## src/rtl/chip8_loader_pkg.sv

```systemverilog
// Shared types and defaults for the CHIP-8 program loader.
package chip8_loader_pkg;

  localparam int unsigned ADDR_W = 12;
  localparam int unsigned BYTE_W = 8;
  localparam int unsigned LEN_W  = 16;

  localparam logic [ADDR_W-1:0] BASE_ADDR_DEF = 12'h200;
  localparam int unsigned       MAX_LEN_DEF   = 3584;
  localparam logic [BYTE_W-1:0] SYNC_DEF      = 8'hC8;
  localparam int unsigned       TIMEOUT_DEF   = 25_000_000;
  localparam int unsigned       TO_W_DEF      = 25;

  typedef enum logic [2:0] {
    ST_IDLE,
    ST_LEN_HI,
    ST_LEN_LO,
    ST_DATA,
    ST_CSUM,
    ST_RUN,
    ST_ERR
  } state_t;

  typedef struct packed {
    logic [ADDR_W-1:0] addr;
    logic [BYTE_W-1:0] data;
  } mem_wr_t;

  // States in which the inter-byte timeout is armed.
  function automatic logic in_frame(input state_t s);
    return (s == ST_LEN_HI) || (s == ST_LEN_LO) || (s == ST_DATA) || (s == ST_CSUM);
  endfunction

endpackage

```

## src/rtl/chip8_loader.sv

```systemverilog
// Parses SYNC/LEN/DATA/CSUM frames from the UART byte strobe into interpreter RAM,
// gates the interpreter run flag, and forwards bytes as keypad input while running.
module chip8_loader
  import chip8_loader_pkg::*;
#(
  parameter logic [ADDR_W-1:0] BASE_ADDR = BASE_ADDR_DEF,
  parameter int unsigned       MAX_LEN   = MAX_LEN_DEF,
  parameter logic [BYTE_W-1:0] SYNC      = SYNC_DEF,
  parameter int unsigned       TIMEOUT   = TIMEOUT_DEF,
  parameter int unsigned       TO_W      = TO_W_DEF
) (
  input  logic              clk_i,
  input  logic              rstn_i,
  input  logic [BYTE_W-1:0] rx_i,
  input  logic              rx_i_v,
  input  logic              reload_i,
  output logic              mem_we_o,
  output logic [ADDR_W-1:0] mem_addr_o,
  output logic [BYTE_W-1:0] mem_data_o,
  output logic              cpu_run_o,
  output logic [BYTE_W-1:0] key_o,
  output logic              key_v_o,
  output logic              load_err_o
);

  state_t            state_q, state_d;
  logic [BYTE_W-1:0] len_hi_q, len_hi_d;
  logic [ADDR_W-1:0] len_q, len_d;
  logic [ADDR_W-1:0] idx_q, idx_d;
  logic [BYTE_W-1:0] sum_q, sum_d;
  logic [TO_W-1:0]   to_q;
  mem_wr_t           wr_q, wr_d;
  logic              we_q, we_d;
  logic              run_q, run_d;
  logic [BYTE_W-1:0] key_q, key_d;
  logic              key_v_q, key_v_d;
  logic              err_q, err_d;

  logic [LEN_W-1:0]  len_full_c;
  logic              timeout_c;
  logic              sync_c;
  logic              csum_ok_c;

  assign len_full_c = {len_hi_q, rx_i};
  assign sync_c     = rx_i_v && (rx_i == SYNC);
  assign csum_ok_c  = (BYTE_W'(sum_q + rx_i) == '0);
  assign timeout_c  = in_frame(state_q) && !rx_i_v && (to_q == TO_W'(TIMEOUT - 1));

  always_ff @(posedge clk_i or negedge rstn_i) begin
    if (!rstn_i) state_q <= ST_IDLE;
    else         state_q <= state_d;
  end

  always_comb begin
    state_d = state_q;
    if (timeout_c) begin
      state_d = ST_ERR;
    end else begin
      case (state_q)
        ST_IDLE:   if (sync_c) state_d = ST_LEN_HI;
        ST_LEN_HI: if (rx_i_v) state_d = ST_LEN_LO;
        ST_LEN_LO:
          if (rx_i_v) begin
            if (len_full_c == '0 || len_full_c > LEN_W'(MAX_LEN)) state_d = ST_ERR;
            else                                                  state_d = ST_DATA;
          end
        ST_DATA:   if (rx_i_v && idx_q == len_q - ADDR_W'(1)) state_d = ST_CSUM;
        ST_CSUM:   if (rx_i_v) state_d = csum_ok_c ? ST_RUN : ST_ERR;
        ST_RUN:    if (reload_i) state_d = ST_IDLE;
        ST_ERR:    if (sync_c) state_d = ST_LEN_HI;
        default:   state_d = ST_IDLE;
      endcase
    end
  end

  // Next values for the datapath and the registered outputs.
  always_comb begin
    len_hi_d = len_hi_q;
    len_d    = len_q;
    idx_d    = idx_q;
    sum_d    = sum_q;
    wr_d     = wr_q;
    we_d     = 1'b0;
    key_d    = key_q;
    key_v_d  = 1'b0;
    run_d    = (state_d == ST_RUN);
    err_d    = (state_d == ST_ERR) ? 1'b1 : err_q;
    case (state_q)
      ST_IDLE, ST_ERR:
        if (sync_c) begin
          err_d = 1'b0;
          idx_d = '0;
          sum_d = '0;
        end
      ST_LEN_HI: if (rx_i_v) len_hi_d = rx_i;
      ST_LEN_LO: if (rx_i_v) len_d = len_full_c[ADDR_W-1:0];
      ST_DATA:
        if (rx_i_v) begin
          we_d      = 1'b1;
          wr_d.addr = BASE_ADDR + idx_q;
          wr_d.data = rx_i;
          idx_d     = idx_q + ADDR_W'(1);
          sum_d     = BYTE_W'(sum_q + rx_i);
        end
      ST_RUN:
        if (rx_i_v && !reload_i) begin
          key_d   = rx_i;
          key_v_d = 1'b1;
        end
      default: ;
    endcase
  end

  always_ff @(posedge clk_i or negedge rstn_i) begin
    if (!rstn_i) begin
      len_hi_q <= '0;
      len_q    <= '0;
      idx_q    <= '0;
      sum_q    <= '0;
      wr_q     <= '0;
      we_q     <= 1'b0;
      run_q    <= 1'b0;
      key_q    <= '0;
      key_v_q  <= 1'b0;
      err_q    <= 1'b0;
    end else begin
      len_hi_q <= len_hi_d;
      len_q    <= len_d;
      idx_q    <= idx_d;
      sum_q    <= sum_d;
      wr_q     <= wr_d;
      we_q     <= we_d;
      run_q    <= run_d;
      key_q    <= key_d;
      key_v_q  <= key_v_d;
      err_q    <= err_d;
    end
  end

  // Inter-byte timeout: restarts on every byte and on every state change.
  always_ff @(posedge clk_i or negedge rstn_i) begin
    if (!rstn_i)                                                 to_q <= '0;
    else if (rx_i_v || state_d != state_q || !in_frame(state_q)) to_q <= '0;
    else                                                         to_q <= to_q + TO_W'(1);
  end

  assign mem_we_o   = we_q;
  assign mem_addr_o = wr_q.addr;
  assign mem_data_o = wr_q.data;
  assign cpu_run_o  = run_q;
  assign key_o      = key_q;
  assign key_v_o    = key_v_q;
  assign load_err_o = err_q;

endmodule

```

## config.mk

```make
export PLATFORM = ihp-sg13g2
export DESIGN_NAME = chip8_loader
export DESIGN_NICKNAME = d
export VERILOG_FILES = /design/src/rtl/chip8_loader_pkg.sv /design/src/rtl/chip8_loader.sv
export SDC_FILE = /design/constraint.sdc
export NUM_CORES = 1
export LEC_CHECK = 0
export ABC_AREA = 0
export BUFFER_PORTS_ARGS = -buffer_cell sg13g2_buf_2
export CELL_PAD_IN_SITES_DETAIL_PLACEMENT = 1
export CELL_PAD_IN_SITES_GLOBAL_PLACEMENT = 2
export CORE_MARGIN = 25
export CORE_UTILIZATION = 41
export DETAILED_ROUTE_END_ITERATION = 10
export MAX_ROUTING_LAYER = Metal4
export PLACE_DENSITY = 0.83
export SLEW_MARGIN = 40
export SYNTH_ARGS = -nofsm -noshare
export SYNTH_HDL_FRONTEND = slang
export SYNTH_SLANG_ARGS = --single-unit
```

## constraint.sdc

```tcl
create_clock -name clk_i -period 2 [get_ports clk_i]
set_input_delay 0.4 -clock clk_i [delete_from_list [all_inputs] [get_ports clk_i]]
set_output_delay 0.4 -clock clk_i [all_outputs]
set_load 0.03 [all_outputs]
```

==> flow_summary.ini, run 1 <==
[critical_path]
cp_top_family = simple AND/OR/NAND/NOR gates
cp_slowest_stage_delay_ps = 300
end_kind = register
required_ps = 2160
crit_type = register to register
slowest_stage = nor4_2
crit_fanout = 8
cp.arrival_ps = 1940
path_cells = nor4_2 > buf_2 > and2_1 > nand4_1 > and2_1 > or4_1 > a221oi_1 > a221oi_1
r2r_cells = 8
start_kind = register
cp.depth = 8
worst-path-buf-inv = 1

[die]
core.rowCount = 41
start_util_pct = 42.1
ios = 44
tap_cells = 0
fp.coreArea_um2 = 24500
dieHeight_um = 208
die_x_um = 208
die-area_um2 = 43500

[routing]
antenna_left = 0
drc = 0
vias = 4564
routedWlPerCell_um = 29.5
vias_per_cell = 6.43
drt-total-wl_um = 20900
drtIter0Drc = 255
first_pass_iters = 4

[clocking]
clk_pin_slew_worst_paths_ps = 30
h-tree-depth = 4
cts.sinks = 100
cts_root_buffer = buf_8
cts_tree = done
cts_made_buffers = 17
insertion_delay_ps = 300
cts_buffer_depth = 2
hold_buffers = 0

[pwr]
p_leak_nw = 808
fin_total_pwr_mw = 7.51
p_per_area_nw_per_um2 = 653
vdd_drop_max_mv = 16.5

[synthesis]
ys_top_cells_by_count = dfrbpq_1, nor2_1, nand2_1
syn-cell-area_um2 = 10300
synth_compound_area_share_pct = 8.51
synthMuxAreaShare_pct = 6.87
ys_top_cells_by_area = dfrbpq_1, mux2_1, nor2_1
yosysSeqAreaShare_pct = 47.6
yosys.area.top_type = dfrbpq_1
synth_comb_area_leader = simple AND/OR/NAND/NOR gates
ys_types = 32
synthXorXnorAreaFrac_pct = 7.47
synth_fp_nets = 635
synthFlopType = dfrbpq_1
ys_seq_elements = 100
netlist.area_leader.share_pct = 47.6
synth.most_common_cell = dfrbpq_1
ys_warn_count = 1
synthSimpleGateAreaFrac_pct = 23.3
avgSynthCellArea_um2 = 16.5
synthCells = 623

[place]
io_buffers = 43
placedCellCount = 679
post_dp_cell_area_um2 = 10700
hpwl_um = 16300
place_congestion = 0.618

[run]
max_cap_viol_count = 0

[timing]
drv_fanout = 1
max-slew-margin-rel_pct = 84.0
skew_ps = 2.90
setup_viol = 0
finalHoldViolations = 0
rsz0062_at_grt = no
fin_hold_ws_ps = 283
fmax_ghz = 0.561
tightest_slew_ps = 401
tns_ps = 0
slew_viol_final = 0
min_period_over_period_pct = 89.1
period_minus_slack_ps = 1780

[grt]
grt_start_max_net_pins = 17
grtUsagemetal3_pct = 10.2
grt_pass1_wl_um = 32700
track_usage_pct = 9.14
metal2_usage_pct = 16.8
grt_overflow = 0
grt-busiest-layer = Metal2
use_metal4_pct = 0.0922
grt_pass1_vias = 4901
antenna_found_initial = 0

[final_layout]
register_area_um2 = 4900
drive_gt1_share_pct = 10.3
multi_input_area_um2 = 4750
fin_cells = 710
design_area_um2 = 11500
areaGrowthSynthToFinish_pct = 11.7
antennaDiodeCount = 0
fillCellCount = 1654
nets = 712

[outcome]
violations = max-fanout violations
status = finished, violations left

[min_path]
hp-class = register to register
min_path_cells = 2
## worst min-delay path: stages (launching register included)
cell and delay (ps):
dfrbpq_1 180, nand2_1 40, o21ai_1 40
## final cells by class
type | instances | share of cell area (%)
repair buffers | 105 | 7.49
clock buffers | 17 | 6.51
inverters | 32 | 1.51
flip-flops and latches | 100 | 42.6
multi-input cells | 444 | 41.3
clock inverters | 12 | 0.568
## cell families (layout without fill, tap and decap cells)
logic type	after synthesis	in the layout
multiplexers	39	39
AO/OA/AOI/OAI	86	86
flip-flops	100	100
XOR/XNOR	53	53
AND/OR/NAND/NOR	266	266
buffers and inverters	79	166
## placed cells by master, fill, tap and decap left out, drive strengths merged
master,instances
or3,4
a22oi,7
nor2b,12
or2,7
a21oi,22
and3,5
buf,122
o21ai,39
nor3,18
mux2,39
xor2,27
and4,9
dfrbpq,100
nand4,15
nand3b,5
or4,8
a21o,8
nand2,62
and2,15
nand2b,9
nor4,10
xnor2,26
nor2,64
a221oi,10
nand3,23
inv,44
## what timing repair did
item / 4_1_cts / 5_1_grt
setup buffers: 0 / 2
endpoints found under the setup margin: 0 / 1
gates resized for setup: 0 / 0
## path summary, 6_finish.rpt
path | end | slack (ps) | start
setup / recovery | cpu_run_o | 220 | len_q[1]
hold / removal | mem_data_o[6] | 280 | mem_data_o[6]
setup reg to reg | cpu_run_o | 220 | len_q[1]
hold reg to reg | mem_data_o[6] | 280 | mem_data_o[6]
max in group asynchronous | idx_q[9] | 1060 | rstn_i
min in group asynchronous | sum_q[2] | 350 | rstn_i
## routing by layer
layer   wire, µm  share of wire (%)  vias up
Metal1         -                  -     2363
Metal2     11400                 54     2134
Metal3      9020                 43       67
Metal4       536                2.6        0
Metal5         0                  0        -
## through the flow
step                      utilization (%)  setup WS [ps]
final                                47.0            218
after global routing                 47.0           80.9
after CTS                            46.9            124
after detailed placement             43.6           43.0
after global placement               43.6            105
after floorplan                         -            367
## flip-flops by register name, summed over array words and instances (netlist names)
name	count
to_q	25
idx_q	12
len_q	12
mem_addr_o	12
key_o	8
len_hi_q	8
mem_data_o	8
sum_q	8
state_q	3
cpu_run_o	1
key_v_o	1
load_err_o	1
mem_we_o	1
## power by group
| part | internal, mW | total [mW] | switching, mW |
|---|---|---|---|
| Sequential | 3.46 | 3.79 | 0.333 |
| Clock | 1.22 | 1.83 | 0.617 |
| Combinational | 0.787 | 1.88 | 1.10 |
No activity file was read; power rests on OpenSTA's default activity.
==> inputs of run 2 (changes only) <==
ABC_AREA = 1   (was 0)
CORE_UTILIZATION = 39   (was 41)
PLACE_DENSITY = 0.82   (was 0.83)
==> run 2 against run 1 <==
Compared with the run above: the run still ends with max-fanout violations unresolved; design area fell by 0.93%; sequential share of layout area increased by 0.42 points; sequential power barely moved; clock skew up 2.1 ps; synthesized area decreased by 11%; critical path type unchanged; largest cell class unchanged.
==> flow_summary.ini, run 2 <==
[outcome]
status = finished, violations left
violations = max-fanout violations

[clocking]
cts_made_buffers = 17
cts_root_buffer = buf_8
cts_tree = done
h-tree-depth = 4
insertion_delay_ps = 300
clk_pin_slew_worst_paths_ps = 30
cts.sinks = 100
cts_buffer_depth = 2
hold_buffers = 0

[routing]
metal3_length_um = 7590
vias = 4279
wl_metal2_um = 10700
vias_per_cell = 5.68
routedWlPerCell_um = 24.5
drc = 0
metal4_length_um = 170
drtIter0Drc = 177
antenna_left = 0
drt-total-wl_um = 18500
first_pass_iters = 4

[synthesis]
ys_warn_count = 1
synthMuxAreaShare_pct = 0.199
synth_comb_area_leader = simple AND/OR/NAND/NOR gates
synth_compound_area_share_pct = 7.53
ys_seq_elements = 100
avgSynthCellArea_um2 = 15.3
ys_top_cells_by_area = dfrbpq_1, nand2_1, xnor2_1
synthCells = 596
ys_top_cells_by_count = nand2_1, dfrbpq_1, inv_1
synth.most_common_cell = nand2_1
synthFlopType = dfrbpq_1
synth_fp_nets = 608
synthSimpleGateAreaFrac_pct = 25.7
netlist.area_leader.share_pct = 53.6
ys_types = 26
yosysSeqAreaShare_pct = 53.6
synthXorXnorAreaFrac_pct = 6.67
syn-cell-area_um2 = 9140
yosys.area.top_type = dfrbpq_1

[timing]
tightest_slew_ps = 236
rsz0062_at_grt = yes
max-slew-margin-rel_pct = 90.6
skew_ps = 4.96
min_period_over_period_pct = 95.2
drv_fanout = 1
fin_ws_ps = 95.8
setup_viol = 0
fmax_ghz = 0.525
fin_hold_ws_ps = 293
slew_viol_final = 0
finalHoldViolations = 0
period_minus_slack_ps = 1900

[critical_path]
slowest_stage = dfrbpq_1
start_kind = register
path_cells = nand3_1 > nor2_2 > nand2_2 > nor2_2 > nand3_1 > nor2_2 > nand4_1 > buf_1 > nor3_2 > inv_1 > nor3_2 > nand3_1 > xnor2_1 > nor3_2
end_kind = register
required_ps = 2170
cp.arrival_ps = 2080
crit_fanout = 4
crit_type = register to register
cp_slowest_stage_delay_ps = 230

[final_layout]
final_cell_mix = nand2_1, dfrbpq_1, inv_1, buf_1, nor2_1
nets = 755
antennaDiodeCount = 0
multi_input_area_um2 = 3870
drive_gt1_share_pct = 16.9
areaGrowthSynthToFinish_pct = 24.7
register_area_um2 = 4900
regMostFlops = to_q
largest_reg_flops = 25
fillCellCount = 1592
layout_commonest_cell = nand2_1

[die]
dieHeight_um = 203
start_util_pct = 39.7
ios = 44
core.rowCount = 40
die-area_um2 = 41200
fp.coreArea_um2 = 23000
tap_cells = 0
die_x_um = 203

[place]
place_congestion = 0.577
io_buffers = 43
hpwl_um = 14200
dp_slack_ps = -122

[grt]
grt_pass1_wl_um = 29300
antenna_found_initial = 0
grt_overflow = 0
grt_pass1_vias = 4535
track_usage_pct = 8.49
grt_start_max_net_pins = 17

[run]
max_cap_viol_count = 0

[pwr]
p_per_area_nw_per_um2 = 708
fin_total_pwr_mw = 8.07
vdd_drop_max_mv = 18.9
p_leak_nw = 716

[min_path]
hp-class = register to register
## run 2: cell count changes in the layout (fill, tap and decap cells not counted), sizes merged, moves of 30 or more
cell   change
nor3      +30
nand2     +56
inv       +45
mux2      -38
buf       +41
## run 2: what timing repair did
item | in CTS | in global routing
gates resized for setup | 0 | 52
setup buffers | 0 | 16
endpoints found under the setup margin | 0 | 26
## run 2: per-stage QoR
step	utilization (%)	cell area, µm²	setup TNS (ps)	cells
after floorplan	-	9140	0	596
after global placement	43.8	10100	-117	710
after detailed placement	43.8	10100	-1530	710
after CTS	47.4	10900	0	739
after global routing	49.5	11400	-2310	753
final	49.5	11400	0	753
## run 2: power breakdown
part | internal (mW) | switching (mW)
clock | 1.22 | 0.602
combinational | 1.08 | 1.35
sequential | 3.56 | 0.259
## run 2: final timing paths
check	from	endpoint	slack [ps]	cells past startpoint
max in group asynchronous	rstn_i	mem_addr_o[10]	1100	4
worst min-delay path	key_o[6]	key_o[6]	290	2
worst max-delay path	to_q[0]	to_q[24]	100	14
worst min register to register	key_o[6]	key_o[6]	290	2
min in group asynchronous	rstn_i	mem_data_o[6]	530	2
worst max register to register	to_q[0]	to_q[24]	100	14
## run 2: kinds of logic after synthesis
group | Yosys count
compound gates | 75
buf+inv | 95
xor+xnor | 42
simple gates | 283
flops | 100
mux | 1
## run 2: worst max-delay path, delay by kind of cell, from the launching register on
family	cells	cell delay, ps
DFF	1	230
buffers and inverters	2	180
and+or+nand+nor	11	1240
xor gates and xnor gates	1	140
## run 2: metal layers
| metal | up-vias | global-route usage [%] | part of all wire, % |
|---|---|---|---|
| Metal5 | - | - | 0 |
| Metal2 | 1929 | 15.9 | 58 |
| Metal1 | 2311 | - | - |
| Metal3 | 39 | 9.35 | 41 |
| Metal4 | 0 | 0 | 0.92 |
## run 2: final cells by class
class,count,area share [%]
clock buffers,17,6.58
multi-input cells,401,34.0
repair buffers,146,12.2
clock inverters,12,0.573
inverters,77,3.68
flip-flops and latches,100,43.0
==> inputs of run 3 (changes only) <==
==> constraint.sdc (replaced) <==
create_clock -name clk_i -period 2 [get_ports clk_i]
set_input_delay 0.1 -clock clk_i [delete_from_list [all_inputs] [get_ports clk_i]]
set_output_delay 0.1 -clock clk_i [all_outputs]
set_load 0.03 [all_outputs]
==> run 3 against run 2 <==
Compared with the run above: the flow still finishes with violations (max-fanout violations); clock skew grew 3.2 ps; cell count down 1.6%; die area unchanged; global-route usage rose by 0.20 points; core utilization shrank 1.4 points; design area shrank 2.8%; non-clock buffer count shrank 12; clock power is essentially flat; register-to-register slack better by 50 ps; critical path depth is 2 higher; first-iteration DRC count up 7.3%; total power down 3.8%.
==> flow_summary.ini, run 3 (synthesis gave the netlist of run 2 again) <==
[die]
start_util_pct = 39.7
die_x_um = 203
fp.coreArea_um2 = 23000
core.rowCount = 40
die-area_um2 = 41200
ios = 44
dieHeight_um = 203
tap_cells = 0

[pwr]
p_leak_nw = 731
pwr-share-seq_pct = 49.4
comb_power_share_pct = 27.1
p_per_area_nw_per_um2 = 701
fin_total_pwr_mw = 7.76
switching_share_pct = 27.6
power_switching_mw = 2.15
pwr-share-clk_pct = 23.5
vdd_drop_max_mv = 16.2
internal_power_mw = 5.61

[critical_path]
r2r_slack_ps = 140
cp_slowest_stage_delay_ps = 190
cp_common_cell = nor2_2
required_ps = 2170
r2r-start = to_q[0]
crit_type = register to register
start_kind = register
crit_fanout = 4
end_kind = register
crit_start = to_q[0]
cp.arrival_ps = 2030
path_cells = nand3_1 > nor2_2 > nand2_2 > nor2_2 > nand3_1 > nor2_2 > nand4_1 > buf_2 > inv_2 > nand2_2 > nor2_2 > nand3_1 > nor2_2 > buf_1 > xnor2_1 > nor3_2
slowest_stage = dfrbpq_1

[clocking]
cts_buffer_depth = 2
cts_tree = done
cts.sinks = 100
cts_made_buffers = 17
h-tree-depth = 4
insertion_delay_ps = 300
cts_root_buffer = buf_8
clk_pin_slew_worst_paths_ps = 30

[timing]
rsz0062_at_grt = yes
skew_ps = 8.18
drv_fanout = 1
setup_viol = 0
fin_ws_ps = 141
tightest_slew_ps = 235
period_minus_slack_ps = 1860
finalHoldViolations = 0
min_period_over_period_pct = 93.0
fin_hold_ws_ps = 24.7
tns_ps = 0
max-slew-margin-rel_pct = 90.6
slew_viol_final = 0
fmax_ghz = 0.538

[place]
io_buffers = 43
hpwl_um = 14500
dp_slack_ps = -41.4
place_congestion = 0.578

[final_layout]
layout_commonest_cell = nand2_1
regMostFlops = to_q
antennaDiodeCount = 0
fillCellCount = 1603
areaGrowthSynthToFinish_pct = 21.2
largest_reg_flops = 25
drive_gt1_share_pct = 16.6
final_cell_mix = nand2_1, dfrbpq_1, inv_1, buf_1, buf_2
nets = 743

[grt]
antenna_found_initial = 0
grt_pass1_wl_um = 30100
track_usage_pct = 8.69
grt_start_max_net_pins = 17
grt_pass1_vias = 4661
grt_overflow = 0

[min_path]
hold_start = rx_i[0]
hp-class = primary input to register

[routing]
drtIter0Drc = 190
wl_metal2_um = 10800
vias_per_cell = 5.79
routedWlPerCell_um = 25.1
antenna_left = 0
metal4_length_um = 112
vias = 4287
first_pass_iters = 4
drc = 0
metal3_length_um = 7670
drt-total-wl_um = 18600

[run]
max_cap_viol_count = 0

[outcome]
violations = max-fanout violations
status = finished, violations left
## run 3: power groups by stage
stage | registers, mW | clock network (mW) | logic [mW]
finish | 3.83 | 1.83 | 2.10
global route | 3.89 | 1.94 | 2.36
CTS | 3.83 | 1.87 | 1.95
detailed placement | 3.85 | 0 | 1.91
global placement | 3.83 | 0 | 1.86
floorplan | 4.03 | 0 | 1.05
## run 3: worst paths after layout
check / end / cells past startpoint
max: to_q[18] / 16
min: len_hi_q[0] / 3
max reg2reg: to_q[18] / 16
min reg2reg: key_o[5] / 2
max in group asynchronous: idx_q[0] / 5
min in group asynchronous: to_q[12] / 2
## run 3: stage by stage
stage / cell area, µm² / util (%) / instances
2_1_floorplan: 9140 / - / 596
3_5_place_dp: 9870 / 42.9 / 687
4_1_cts: 10700 / 46.6 / 720
5_1_grt: 11100 / 48.1 / 741
3_3_place_gp: 9870 / 42.9 / 687
6_report: 11100 / 48.1 / 741
## run 3: layout make-up
cell class / instances / area, µm² / share of cell area [%]
Sequential cell: 100 / 4910 / 44.3
Clock inverter: 12 / 65.3 / 0.590
Clock buffer: 17 / 749 / 6.77
Inverter: 77 / 421 / 3.80
Multi-Input combinational cell: 401 / 3800 / 34.3
Timing Repair Buffer: 134 / 1120 / 10.2
## run 3: per-layer routing
layer / vias to the layer above / part of all wire (%) / global-route usage, %
Metal5: - / 0 / -
Metal4: 0 / 0.60 / 0
Metal3: 25 / 41 / 9.51
Metal2: 1981 / 58 / 16.3
Metal1: 2281 / - / -
## run 3: what timing repair did
item	in CTS	in global routing
hold buffers	0	1
endpoints found under the hold margin	0	1
pin swaps	4	25
setup endpoints to repair	8	28
cloned	0	0
setup buffers	4	20
resized for setup	1	41
## run 3: worst max-delay path, delay by kind of cell, from the launching register on
| family | cells | cell delay (ps) |
|---|---|---|
| AND/OR/NAND/NOR | 12 | 1200 |
| buffers and inverters | 3 | 240 |
| flip-flops | 1 | 190 |
| XOR/XNOR | 1 | 80 |
